File: src/rtl/if_stage_pkg.sv
// Shared constants and FSM encoding for the instruction-fetch stage.
// Latency: n/a (declarations only).
// Backpressure: n/a.
package if_stage_pkg;

  localparam int          LEN_WORD_DEF = 32;
  localparam logic [31:0] PC_RESET_DEF = 32'h0000_0000;
  localparam logic [31:0] NOP          = 32'h0000_0000;
  localparam logic [31:0] PC_INC       = 32'd4;

  typedef enum logic {
    ST_FETCH = 1'b0,
    ST_HOLD  = 1'b1
  } state_t;

endpackage

File: src/rtl/if_stage_id_reg.sv
// IF/ID pipeline register: instruction, fetch address + 4, valid flag.
// Latency: 1 cycle from load/bubble request to output.
// Backpressure: holds contents whenever neither load nor bubble is asserted.
module if_id_register
  import if_stage_pkg::*;
#(
  parameter int LEN_WORD = LEN_WORD_DEF
) (
  input  logic                clk,
  input  logic                reset,
  input  logic                i_load,
  input  logic                i_bubble,
  input  logic [LEN_WORD-1:0] i_instruction,
  input  logic [LEN_WORD-1:0] i_inced_pc,
  output logic [LEN_WORD-1:0] o_instruction,
  output logic [LEN_WORD-1:0] o_inced_pc,
  output logic                o_valid
);

  // Bubble wins over load so a redirect can never leak a wrong-path instruction.
  always_ff @(posedge clk) begin
    if (!reset) begin
      o_instruction <= LEN_WORD'(NOP);
      o_inced_pc    <= '0;
      o_valid       <= 1'b0;
    end else if (i_bubble) begin
      o_instruction <= LEN_WORD'(NOP);
      o_inced_pc    <= '0;
      o_valid       <= 1'b0;
    end else if (i_load) begin
      o_instruction <= i_instruction;
      o_inced_pc    <= i_inced_pc;
      o_valid       <= 1'b1;
    end
  end

endmodule

File: src/rtl/if_stage.sv
// Fetch stage: owns PC, fetches over req/ready, feeds IF/ID; IF_PERF_CNT_EN adds fetch/bubble counters.
// Latency: instruction appears on instruction_id one cycle after its ready cycle; zero-bubble streaming.
// Backpressure: stall freezes PC and IF/ID; data returned under stall is parked in a one-entry hold buffer.
module if_stage
  import if_stage_pkg::*;
#(
  parameter int                  LEN_WORD = LEN_WORD_DEF,
  parameter logic [LEN_WORD-1:0] PC_RESET = LEN_WORD'(PC_RESET_DEF)
) (
  input  logic                clk,
  input  logic                reset,
  input  logic                stall,
  input  logic                pc_src,
  input  logic [LEN_WORD-1:0] jump_pc,
  output logic                imem_req,
  output logic [LEN_WORD-1:0] imem_addr,
  input  logic                imem_ready,
  input  logic [LEN_WORD-1:0] imem_rdata,
  output logic [LEN_WORD-1:0] instruction_id,
  output logic [LEN_WORD-1:0] inced_pc_id,
  output logic                valid_id
`ifdef IF_PERF_CNT_EN
  ,
  output logic [LEN_WORD-1:0] fetch_count,
  output logic [LEN_WORD-1:0] bubble_count
`endif
);

  state_t              r_state;
  logic [LEN_WORD-1:0] r_pc;
  logic [LEN_WORD-1:0] r_buf;

  state_t              w_state_next;
  logic [LEN_WORD-1:0] w_pc_next;
  logic [LEN_WORD-1:0] w_pc_inc;
  logic [LEN_WORD-1:0] w_jump_aligned;
  logic [LEN_WORD-1:0] w_load_dat;
  logic                w_load;
  logic                w_bubble;
  logic                w_buf_en;

  assign w_pc_inc       = r_pc + LEN_WORD'(PC_INC);
  assign w_jump_aligned = jump_pc & ~LEN_WORD'(3);
  assign imem_req       = (r_state == ST_FETCH);
  assign imem_addr      = r_pc;

  // Next-state / IF/ID control; stall masks pc_src, redirect overrides both states.
  always_comb begin
    w_state_next = r_state;
    w_pc_next    = r_pc;
    w_load       = 1'b0;
    w_bubble     = 1'b0;
    w_buf_en     = 1'b0;
    w_load_dat   = imem_rdata;
    if (!stall && pc_src) begin
      w_bubble     = 1'b1;
      w_pc_next    = w_jump_aligned;
      w_state_next = ST_FETCH;
    end else begin
      case (r_state)
        ST_FETCH: begin
          if (imem_ready) begin
            if (stall) begin
              w_buf_en     = 1'b1;
              w_state_next = ST_HOLD;
            end else begin
              w_load    = 1'b1;
              w_pc_next = w_pc_inc;
            end
          end else if (!stall) begin
            w_bubble = 1'b1;
          end
        end
        ST_HOLD: begin
          if (!stall) begin
            w_load       = 1'b1;
            w_load_dat   = r_buf;
            w_pc_next    = w_pc_inc;
            w_state_next = ST_FETCH;
          end
        end
        default: w_state_next = ST_FETCH;
      endcase
    end
  end

  // PC, FSM state and hold buffer; reset drops any in-flight fetch.
  always_ff @(posedge clk) begin
    if (!reset) begin
      r_state <= ST_FETCH;
      r_pc    <= PC_RESET;
      r_buf   <= LEN_WORD'(NOP);
    end else begin
      r_state <= w_state_next;
      r_pc    <= w_pc_next;
      if (w_buf_en) r_buf <= imem_rdata;
    end
  end

  if_id_register #(.LEN_WORD(LEN_WORD)) u_if_id (
    .clk           (clk),
    .reset         (reset),
    .i_load        (w_load),
    .i_bubble      (w_bubble),
    .i_instruction (w_load_dat),
    .i_inced_pc    (w_pc_inc),
    .o_instruction (instruction_id),
    .o_inced_pc    (inced_pc_id),
    .o_valid       (valid_id)
  );

`ifdef IF_PERF_CNT_EN
  logic [LEN_WORD-1:0] r_fetch_count;
  logic [LEN_WORD-1:0] r_bubble_count;

  // Saturating counts of valid loads and bubble loads into IF/ID.
  always_ff @(posedge clk) begin
    if (!reset) begin
      r_fetch_count  <= '0;
      r_bubble_count <= '0;
    end else begin
      if (w_load && !w_bubble && (r_fetch_count != '1)) r_fetch_count <= r_fetch_count + 1'b1;
      if (w_bubble && (r_bubble_count != '1)) r_bubble_count <= r_bubble_count + 1'b1;
    end
  end

  assign fetch_count  = r_fetch_count;
  assign bubble_count = r_bubble_count;
`endif

endmodule

File: config.mk
export PLATFORM = ihp-sg13g2
export DESIGN_NAME = if_stage
export DESIGN_NICKNAME = d
export VERILOG_FILES = /design/src/rtl/if_stage_pkg.sv /design/src/rtl/if_stage_id_reg.sv /design/src/rtl/if_stage.sv
export SDC_FILE = /design/constraint.sdc
export NUM_CORES = 1
export LEC_CHECK = 0
export BUFFER_PORTS_ARGS = -buffer_cell sg13g2_buf_2
export CELL_PAD_IN_SITES_DETAIL_PLACEMENT = 0
export CELL_PAD_IN_SITES_GLOBAL_PLACEMENT = 2
export CORE_MARGIN = 17
export CORE_UTILIZATION = 40
export CTS_CLUSTER_SIZE = 4
export DETAILED_ROUTE_END_ITERATION = 8
export MAX_ROUTING_LAYER = Metal4
export PLACE_DENSITY_LB_ADDON = 0.1
export SYNTH_ARGS = -nofsm -noshare
export SYNTH_HDL_FRONTEND = slang
export SYNTH_HIERARCHICAL = 1
export SYNTH_SLANG_ARGS = --single-unit
File: constraint.sdc
create_clock -name clk -period 3 [get_ports clk]
set_input_delay 0.3 -clock clk [delete_from_list [all_inputs] [get_ports clk]]
set_output_delay 0.3 -clock clk [all_outputs]
set_load 0.005 [all_outputs]
**After elaboration in Yosys (flattened, before gate mapping)**

Cells that the tools add are included.

- RAM bits: 0
- Output and inout bits: 98
- Bits in latches: 0
- Bits in registers: 130
- ROM bits: 0
- Memories kept: 0

- Multiply operators: 0
- Multiplexer cells: 19
- Add/sub/neg operators: 1
- Bitwise operators: 2
- Order comparisons: 0
- Equal/unequal tests: 2
- Shift-type cells: 0
- Reduce and logical (&&, ||, !) cells: 4
- Div/mod/pow operators: 0

Operators by type and width:

| operator | number |
|---|---|
| $mux W32 | 6 |
| $pmux W32 S2 | 1 |
| $add A32 B3 Y32 const B | 1 |
| $mux W1 | 10 |
| $pmux W1 S2 | 2 |
| $reduce_or A2 Y1 | 2 |
| $ne A3 B1 Y1 const B | 1 |
| $ne A2 B1 Y1 const B | 1 |
| $not A1 Y1 | 2 |
| $logic_and A1 B1 Y1 | 1 |
| $logic_not A1 Y1 | 1 |

**Logic depth before layout (Yosys ltp)**

Gate-level depths: netlist (run 1).

- Depth after elaboration: 5
- Depth in mapped cells: 10
- Gate-level depth less buffers: 7

**By module**

Netlist (run 1), hierarchy kept.

By module, submodules not included:

| module | cells each | area an instance (um^2) | sequential area each (um^2) | instances |
|---|---|---|---|---|
| if_stage | 442 | 7,453.0 | 3,086.3 | 1 |
| if_id_register | 282 | 5,557.5 | 3,184.3 | 1 |

**Worst setup path after synthesis (run 1)**

No wires, ideal clock.

- Kind: reg-to-reg
- Start point: register r_pc[2], in the netlist imem_addr[2]
- End point: register u_if_id.o_inced_pc[29]
- Buffers on the path: 3
- Cell stages (with the launch flop): 11
- Setup time: 0.121 ns
- Required time: 2.879 ns
- Data arrival time: 1.276 ns
- Period minus slack after synthesis: 1.397 ns
- Path slack: 1.603 ns
- Path through: dfrbpq_1 buf_16 nand4_1 buf_4 or4_2 buf_2 or2_1 nor2_1 xor2_1 nand2_1 a21oi_2

- Cells in the longest elaborated chain, start to end: 1

Ends and longest elaborated chain:

| what | RTL line | source |
|---|---|---|
| start: declaration | if_stage.sv:30 | `logic [LEN_WORD-1:0] r_pc;` |
| start signal: assignment | if_stage.sv:95 | `r_pc <= w_pc_next;` |
| $add A32 B3 Y32 | if_stage.sv:42 | `assign w_pc_inc = r_pc + LEN_WORD'(PC_INC);` |
| net w_pc_inc[29] | if_stage.sv:35 | `logic [LEN_WORD-1:0] w_pc_inc;` |
| end signal: assignment | if_stage_id_reg.sv:32 | `o_inced_pc <= i_inced_pc;` |
| end: declaration | if_stage_id_reg.sv:16 | `output logic [LEN_WORD-1:0] o_inced_pc,` |

The timed path passes the listed nets, and every way through them passes these cells.
A chain may end at the register's enable or synchronous reset.

**Worst setup path in the final report (run 1)**

- Start point: register r_pc[2], in the netlist imem_addr[2]
- End point: register u_if_id.o_inced_pc[25]

Same word-level chain as after synthesis.

==> summary.txt, run 1 <==
Largest area contributor in the netlist - dfrbpq_1
Post-CTS sizing - 0
Area grow syn2layout - 26.6%
CP Launch Type - flip-flop
Worst min-delay path class - in -> reg
Final Skew - 0.00731 ns
Setup crit end kind - flip-flop
Register area share after synthesis - 48.2%
Outcome - finished with violations
Max_cap viols - 0
I/O pins - 167
Total power - 4.96 mW
Avg Synthesized Cell Area - 18.0 sq um
Min Clock Period, post-route - 1.87 ns
Ant diodes - 0
Fmax - 533 MHz
CTS buffer count - 49
WL per Instance - 26.1 microns
Leak Pwr - 1060 nW
Root buf cell - buf_8
WP data required - 3.24 ns
CP max FO - 8
Max-fanout violation count - 1
Post-DRT Antenna Nets - 0
WL final - 27.8 mm
Post-DP HPWL - 21.9 mm
CTS tree - built
Post CTS Setup Buffer Count - 0
RSZ-0062 raised after global routing - false
First-pass GRT wire length - 42.4 mm
Fin. max-slew vios - 0
Clock tree buffer depth - 3
Worst-margin pin slew - 0.708 ns
Die area - 45900 sq um
Maximum VDD drop - 0.00431 V
Die width - 214 microns
Fillers - 1864
Largest net degree at the start of global routing - 17
Fin. Hold Viols - 0
N_taps - 0
Endpoint arrival time on the critical path - 2.11 ns
Largest cells by area after synthesis - dfrbpq_1 (48%), mux2_1 (9.2%), a21oi_2 (5.6%), nand2_1 (4.8%), nand2b_1 (4.7%)
Row cnt - 47
Setup TNS - 0 ns
Rel. slew slack - 71.8%
Clock-pin slew on the worst setup and hold paths - 0.02 ns
# nets final - 1136
Drt first pass iters - 4
Latest clock arrival within the worst-skew pair - 0.37 ns
Core Region - 32000 sq um
Hold_buf cts - 0
Chip height - 214 microns
Post-route DRC violation count - 0
Ys Warns - 4
Initial antenna violation count - 0
Flop and latch count out of synthesis - 128
H-tree Lvls - 5
Count of input and output buffers - 162
Failing checks - max-fanout violations
DR iter-0 viols - 180
Yosys cell types - 37
Via density - 5.36
Initial Util - 40.7%
Final period util - 62.5%
PwrDens - 301 nW/um^2
Aggregate global-route resource usage - 11.1%
Post-Syn Area - 13000 sq um
Number of vias in the routed layout - 5713
Vias in the first global route - 6349
# setup viols final - 0
Cell count after synthesis - 724
Commonest non-fill, non-tap cell in the layout - buf_2
Most frequent cells in the layout - buf_2 (163), dfrbpq_1 (128), tiehi (128)
Top_reg_cell synth - dfrbpq_1
WS Path Type - reg -> reg
Share of the synthesized area in the top cell type - 48.2%
Share of layout cells above drive strength 1 - 25.3%
Gpl congestion - 0.670
Clock sinks - 128
GR Overflow Total - 0
-- kinds of logic after synthesis --
group           after synthesis  synth area share [%]
xor+xnor                     29                  3.24
flops                       128                  48.2
compound gates              130                  11.9
other cells                   3                 0.167
mux                          66                  9.20
simple gates                289                  19.6
buf+inv                      79                  7.70
-- synth_stat cells, types with 2 or more instances --
master	number
nor3_1	9
xnor2_1	21
o21ai_1	25
nand3_1	22
tiehi	2
nor2b_1	4
buf_4	8
nor4_1	3
a22oi_1	15
or2_1	3
and3_1	5
buf_2	12
and4_1	2
nand4_1	9
xor2_1	8
and2_1	38
a21oi_2	50
buf_1	29
or3_1	4
nor4_2	3
a221oi_1	6
nor2_1	28
nand2_1	86
a21oi_1	22
buf_16	6
buf_8	9
inv_1	15
a21o_1	12
dfrbpq_1	128
nand2b_1	68
mux2_1	66
-- report_power, final --
group / switching, mW / total (mW) / internal (mW)
clock network: 0.634 / 2.21 / 1.58
registers: 0.0399 / 2.44 / 2.40
logic: 0.166 / 0.315 / 0.149
-- path summary, 6_finish.rpt --
kind / from / endpoint / slack (ns) / depth (start not counted)
worst max-delay path: imem_addr[2]$_SDFFE_PN0P_ / u_if_id/o_inced_pc[25]$_SDFFE_PP0P_ / 1.13 / 6
worst min-delay path: jump_pc[27] / imem_addr[27]$_SDFFE_PN0P_ / 0.11 / 3
worst max register to register: imem_addr[2]$_SDFFE_PN0P_ / u_if_id/o_inced_pc[25]$_SDFFE_PP0P_ / 1.13 / 6
worst min register to register: u_if_id/o_instruction[31]$_SDFFE_PP0P_ / u_if_id/o_instruction[31]$_SDFFE_PP0P_ / 0.30 / 2
-- registers in the layout, summed over array words and instances (netlist names) --
name and flops:
imem_addr 30, r_buf 32, r_state 1, u_if_id/o_inced_pc 32, u_if_id/o_instruction 32, u_if_id/o_valid 1
-- stage by stage --
step	setup WS (ns)	utilization (%)	area [sq um]	hold slack, ns	cells
after floorplan	1.60	-	13900	0.283	853
after global placement	1.01	46.8	15000	0.289	1016
after detailed placement	0.995	46.8	15000	0.295	1016
after global routing	0.957	51.5	16500	0.0923	1065
after CTS	1.12	51.5	16500	0.0933	1065
final	1.13	51.5	16500	0.112	1065
-- per-layer routing --
metal   wire [microns]  part of all wire, %  global-route usage [%]  vias up
Metal1               -                    -                       -     3106
Metal2           15000                   54                    19.3     2556
Metal3           12500                   45                    13.2       51
Metal4             314                  1.1                   0.105        0
Metal5               0                    0                       -        -
-- area by class of cell --
cell class	count	area (sq um)	share of cell area, %
Clock buffer	49	1500	9.13
Inverter	15	81.6	0.496
Multi-Input combinational cell	514	5720	34.7
Sequential cell	128	6270	38.1
Tie cell	132	958	5.81
Timing Repair Buffer	227	1940	11.8
-- critical path: stages (launching register included) --
cell,delay [ns]
dfrbpq_1,0.27
nand4_1,0.45
nor4_2,0.46
nand3_1,0.24
xnor2_1,0.15
nand2_1,0.10
a21oi_2,0.07
Power figures use the tool's default switching activity.
==> run 2: changes to the inputs <==
--- a/config.mk
+++ b/config.mk
@@ -5,11 +5,12 @@
 export SDC_FILE = /design/constraint.sdc
 export NUM_CORES = 1
 export LEC_CHECK = 0
+export ABC_AREA = 1
 export BUFFER_PORTS_ARGS = -buffer_cell sg13g2_buf_2
 export CELL_PAD_IN_SITES_DETAIL_PLACEMENT = 0
 export CELL_PAD_IN_SITES_GLOBAL_PLACEMENT = 2
 export CORE_MARGIN = 17
-export CORE_UTILIZATION = 40
+export CORE_UTILIZATION = 35
 export CTS_CLUSTER_SIZE = 4
 export DETAILED_ROUTE_END_ITERATION = 8
 export MAX_ROUTING_LAYER = Metal4
==> constraint.sdc (replaced) <==
create_clock -name clk -period 1.9 [get_ports clk]
set_input_delay 0.19 -clock clk [delete_from_list [all_inputs] [get_ports clk]]
set_output_delay 0.19 -clock clk [all_outputs]
set_load 0.005 [all_outputs]
==> summary.txt, run 2 <==
Ys Warns - 4
Avg Synthesized Cell Area - 16.3 sq um
Fmax - 476 MHz
CP max FO - 4
Fin cells - 1130
Setup ws final - -0.203 ns
Register area share after synthesis - 53.2%
Leak Pwr - 1160 nW
Top_reg_cell synth - dfrbpq_1
Post-route DRC violation count - 0
Via density - 4.97
# nets final - 1200
Post-DRT Antenna Nets - 0
Clock sinks - 128
Count leader, synth - nand2_1
Most instantiated cells after synthesis - nand2_1 (192), dfrbpq_1 (128), a21oi_1 (84), o21ai_1 (69), inv_1 (55)
Post-DP HPWL - 20.9 mm
Dpl ws - -0.235 ns
Gpl congestion - 0.677
Drt first pass iters - 4
Die width - 218 microns
CTS buffer count - 49
Compound-cell area share of the yosys netlist - 20.7%
I/O pins - 167
Chip height - 218 microns
Endpoint arrival time on the critical path - 2.34 ns
First-pass GRT wire length - 41.0 mm
Min Clock Period, post-route - 2.10 ns
GR Overflow Total - 0
Final period util - 111%
Main combinational cell family by area after synthesis - compound AO/OA/AOI/OAI gates
WP data required - 2.14 ns
Vias in the first global route - 6305
RSZ-0062 raised after global routing - true
Ant diodes - 0
N_taps - 0
Worst min-delay path class - in -> reg
DRT Metal2 WL - 14.2 mm
Cell count after synthesis - 725
Clock-pin slew on the worst setup and hold paths - 0.02 ns
Largest cells by area after synthesis - dfrbpq_1 (53%), nand2_1 (12%), a21oi_1 (6.5%), a21oi_2 (6.2%), o21ai_1 (5.3%)
Max_cap viols - 0
Most frequent cells in the layout - nand2_1 (182), buf_2 (177), tiehi (128)
Aggregate global-route resource usage - 10.5%
Commonest non-fill, non-tap cell in the layout - nand2_1
Clock tree buffer depth - 3
Core Region - 33200 sq um
Uppermost layer routed - Metal4
Metal3 wire length - 12.2 mm
Fin. Hold Viols - 0
Hold WS - 0.0333 ns
Dpl cells - 1066
Post-Syn Area - 11800 sq um
DR iter-0 viols - 189
Number of vias in the routed layout - 5616
Yosys cell types - 29
WL final - 26.5 mm
Mux cell area share after synthesis - 0%
Die area - 47300 sq um
Util after Layout - 48.3%
Hold_buf cts - 0
Metal4 wire len - 91 microns
H-tree Lvls - 5
Final Skew - 0.00383 ns
Largest area contributor in the netlist - dfrbpq_1
Area grow syn2layout - 36.0%
WS Path Type - reg -> reg
CP Launch Type - flip-flop
Failing checks - max-fanout violations, negative setup slack
Maximum VDD drop - 0.0107 V
CTS tree - built
Row cnt - 48
Simple-gate share of the synthesized area - 15.5%
Share of layout cells above drive strength 1 - 28.1%
Root buf cell - buf_8
Initial Util - 35.5%
Outcome - finished with violations
Worst-margin pin slew - 0.345 ns
Regs by FF count - r_buf x32, u_if_id/o_inced_pc x32, u_if_id/o_instruction x32
Initial antenna violation count - 0
Setup crit end kind - flip-flop
Fin. max-slew vios - 0
Rel. slew slack - 86.2%
Share of the synthesized area in the top cell type - 53.2%
Count of input and output buffers - 162
Largest net degree at the start of global routing - 17
Latest clock arrival within the worst-skew pair - 0.36 ns
# setup viols final - 20
Post-synthesis xor/xnor area fraction - 1.97%
WL per Instance - 23.4 microns
Flop and latch count out of synthesis - 128
PwrDens - 482 nW/um^2
Max-fanout violation count - 1
run 2: cell types whose count changed after synthesis, sizes merged, moves of 37 or more:
cell / before / now
nand2b: 69 / 1
mux2: 66 / 0
and2: 38 / 1
a21oi: 72 / 134
inv: 15 / 56
nand2: 87 / 193
o21ai: 25 / 69
run 2: path summary, 6_finish.rpt:
check                                          startpoint                                  end  slack, ns  depth (start not counted)
worst min register to register     r_buf[27]$_SDFFE_PN0P_               r_buf[27]$_SDFFE_PN0P_       0.29                          2
worst max register to register  imem_addr[3]$_SDFFE_PN0P_  u_if_id/o_inced_pc[27]$_SDFFE_PP0P_      -0.20                         19
worst max-delay path            imem_addr[3]$_SDFFE_PN0P_  u_if_id/o_inced_pc[27]$_SDFFE_PP0P_      -0.20                         19
worst min-delay path                                stall                   r_state$_SDFF_PP0_       0.03                          3
run 2: final cells by class:
cell class	count	area (sq um)
repair buffers	279	2380
multi-input cells	485	4590
tie cells	132	958
clock buffers	50	1510
fillers	2006	17100
inverters	56	318
flip-flops and latches	128	6280
run 2: logic make-up (layout without fill, tap and decap cells):
| family | Yosys count | after routing |
|---|---|---|
| other | 3 | 132 |
| buffers and inverters | 109 | 385 |
| AO/OA/AOI/OAI | 233 | 233 |
| XOR/XNOR | 16 | 16 |
| AND/OR/NAND/NOR | 236 | 236 |
| flip-flops | 128 | 128 |
run 2: power by group:
group | internal, mW | switching, mW
Clock | 2.50 | 0.994
Sequential | 3.77 | 0.0326
Combinational | 0.158 | 0.270
run 2: through the flow:
step                area (sq um)  TNS [ns]  power, mW
global route               16000     -6.17       7.97
finish                     16000     -2.24       7.72
detailed placement         14300     -2.98       4.26
global placement           14300     -2.02       4.26
floorplan                  12700     -5.68       4.10
CTS                        16000     -2.12       7.77
run 2: metal layers:
metal / track usage, % / vias up
Metal1: - / 3189
Metal2: 18.0 / 2406
Metal3: 12.7 / 21
Metal4: 0 / 0
Metal5: - / -
run 2: what timing repair did:
action,CTS,global route
endpoints found under the setup margin,21,32
resized for setup,9,18
pin swaps,13,14
setup buffers,21,2
run 2: critical path, cell delays in order, from the launching register on:
cell and delay [ns]:
dfrbpq_2 0.18, nand2_2 0.06, nor3_2 0.11, nand4_1 0.12, buf_2 0.11, nor3_2 0.08, nand4_1 0.16, nor3_2 0.13
nand4_1 0.11, buf_2 0.11, nor3_2 0.10, nand4_1 0.10, buf_2 0.11, buf_2 0.08, inv_2 0.03, nand2_2 0.05
buf_1 0.08, xnor2_1 0.09, nand2_1 0.09, a21oi_2 0.06
==> run 3: changes to the inputs <==
--- a/config.mk
+++ b/config.mk
@@ -11,11 +11,11 @@
 export CELL_PAD_IN_SITES_GLOBAL_PLACEMENT = 2
 export CORE_MARGIN = 17
 export CORE_UTILIZATION = 35
+export CTS_BUF_LIST = sg13g2_buf_8
 export CTS_CLUSTER_SIZE = 4
 export DETAILED_ROUTE_END_ITERATION = 8
 export MAX_ROUTING_LAYER = Metal4
 export PLACE_DENSITY_LB_ADDON = 0.1
 export SYNTH_ARGS = -nofsm -noshare
 export SYNTH_HDL_FRONTEND = slang
-export SYNTH_HIERARCHICAL = 1
 export SYNTH_SLANG_ARGS = --single-unit
==> summary.txt, run 3 <==
GR Overflow Total - 0
Min Clock Period, post-route - 2.02 ns
Cell count after synthesis - 668
Flop and latch count out of synthesis - 126
DR iter-0 viols - 209
Largest net degree at the start of global routing - 17
Metal4 wire len - 238 microns
Fin. max-slew vios - 0
Gpl congestion - 0.661
Final period util - 106%
Initial antenna violation count - 0
Compound-cell area share of the yosys netlist - 23.6%
PwrDens - 474 nW/um^2
Commonest non-fill, non-tap cell in the layout - buf_2
Clock tree buffer depth - 3
Post-synthesis xor/xnor area fraction - 0.135%
Root buf cell - buf_8
Post-DP HPWL - 20.3 mm
Fmax - 495 MHz
RSZ-0062 raised after global routing - true
Mux cell area share after synthesis - 0%
Core Region - 29700 sq um
Total power - 6.95 mW
# nets final - 1124
Most frequent cells in the layout - buf_2 (168), a21oi_1 (126), tiehi (126)
Largest area contributor in the netlist - dfrbpq_1
Rel. slew slack - 88.9%
Max-fanout violation count - 1
Post-route DRC violation count - 0
Ant diodes - 0
Aggregate global-route resource usage - 10.9%
Multi-input gate area - 3760 sq um
Chip height - 209 microns
Share of layout cells above drive strength 1 - 22.7%
Main combinational cell family by area after synthesis - compound AO/OA/AOI/OAI gates
I/O pins - 167
Drt first pass iters - 4
Endpoint arrival time on the critical path - 2.19 ns
CP Launch Type - flip-flop
Hold WS - 0.0956 ns
Post-Syn Area - 10700 sq um
CP max FO - 6
WL final - 25.8 mm
Worst-margin pin slew - 0.277 ns
Most instantiated cells after synthesis - a21oi_1 (126), dfrbpq_1 (126), o21ai_1 (118), inv_1 (72), buf_1 (50)
Fin. Hold Viols - 0
N_taps - 0
Largest cells by area after synthesis - dfrbpq_1 (58%), a21oi_1 (11%), o21ai_1 (10%), inv_1 (3.7%), buf_1 (3.4%)
WS Path Type - reg -> reg
Clock sinks - 126
Max_cap viols - 0
CTS buffer count - 49
Metal3 wire length - 11.7 mm
Regs by FF count - r_buf x32, u_if_id.o_instruction x32
Setup ws final - -0.120 ns
Vias in the first global route - 5941
Fillers - 1814
Count of input and output buffers - 160
First-pass GRT wire length - 39.8 mm
WL per Instance - 24.4 microns
Initial Util - 36.1%
Number of vias in the routed layout - 5555
Leak Pwr - 1010 nW
Via density - 5.26
Setup crit end kind - flip-flop
Outcome - finished with violations
# setup viols final - 18
Final Skew - 0.00421 ns
CTS tree - built
Failing checks - max-fanout violations, negative setup slack
Storage cell area - 6180 sq um
Row cnt - 45
Top_reg_cell synth - dfrbpq_1
Latest clock arrival within the worst-skew pair - 0.30 ns
Yosys cell types - 23
Die area - 43700 sq um
Worst min-delay path class - in -> reg
Simple-gate share of the synthesized area - 11.2%
Die width - 209 microns
Area grow syn2layout - 36.9%
Post-DRT Antenna Nets - 0
H-tree Lvls - 5
Clock-pin slew on the worst setup and hold paths - 0.02 ns
Register area share after synthesis - 57.6%
Share of the synthesized area in the top cell type - 57.6%
Avg Synthesized Cell Area - 16.1 sq um
WP data required - 2.07 ns
Maximum VDD drop - 0.0110 V
DRT Metal2 WL - 13.9 mm
Ys Warns - 1
==> run 3: final timing paths <==
kind | startpoint | to | slack (ns) | depth (start not counted)
setup reg to reg | imem_addr[3]$_SDFFE_PN0P_ | u_if_id.o_inced_pc[31]$_SDFFE_PP0P_ | -0.12 | 18
hold / removal | reset | r_buf[3]$_SDFFE_PN0P_ | 0.1 | 3
hold reg to reg | r_buf[23]$_SDFFE_PN0P_ | r_buf[23]$_SDFFE_PN0P_ | 0.29 | 2
setup / recovery | imem_addr[3]$_SDFFE_PN0P_ | u_if_id.o_inced_pc[31]$_SDFFE_PP0P_ | -0.12 | 18
==> run 3: report_power, final <==
part / internal [mW] / switching, mW
logic: 0.151 / 0.243
registers: 3.72 / 0.0441
clock network: 1.89 / 0.903
total: 5.76 / 1.19
==> run 3: timing repair <==
action,in CTS,in global routing
hold buffers,0,0
endpoints found under the setup margin,22,30
pin swaps,6,6
setup buffers,10,2
gates resized for setup,7,3
==> run 3: per-layer routing <==
| layer | part of all wire (%) | global-route usage (%) | vias to the layer above |
|---|---|---|---|
| Metal2 | 54 | 19.5 | 2482 |
| Metal1 | - | - | 3010 |
| Metal4 | 0.92 | 0 | 0 |
| Metal3 | 45 | 12.7 | 63 |
| Metal5 | 0 | - | - |
==> run 3: worst max-delay path, stage by stage, from the launching register on <==
cell	delay, ns
dfrbpq_2	0.18
nand2_2	0.06
nor3_2	0.08
nand4_1	0.10
buf_2	0.10
nor3_2	0.09
nand4_1	0.16
buf_2	0.12
nor3_2	0.08
nand3_1	0.13
nor3_2	0.10
nand3_1	0.10
buf_4	0.10
nor3_2	0.11
buf_8	0.11
nand2_2	0.05
nand2_2	0.03
nand3_1	0.09
a21oi_1	0.09
==> run 3: cell type report <==
type	count	area share, %
inverters	73	2.74
clock inverters	4	0.148
tie cells	130	6.43
flip-flops and latches	126	42.1
repair buffers	260	15.1
multi-input cells	415	25.6
clock buffers	49	7.87
==> run 3: cell families (layout without fill, tap and decap cells) <==
logic type / Yosys count / count (layout)
buffers and inverters: 125 / 386
AO/OA/AOI/OAI: 273 / 273
other: 2 / 130
AND/OR/NAND/NOR: 141 / 141
XOR/XNOR: 1 / 1
flip-flops: 126 / 126
==> run 3: per-stage QoR <==
step / setup WS [ns] / TNS, ns / area, sq um / cells / util, %
floorplan: -0.122 / -1.47 / 11700 / 796 / -
global placement: -0.103 / -1.06 / 13400 / 1000 / 45.2
detailed placement: -0.170 / -1.85 / 13400 / 1000 / 45.2
CTS: -0.126 / -1.72 / 14700 / 1063 / 49.5
global route: -0.354 / -6.51 / 14700 / 1057 / 49.4
finish: -0.120 / -1.13 / 14700 / 1057 / 49.4
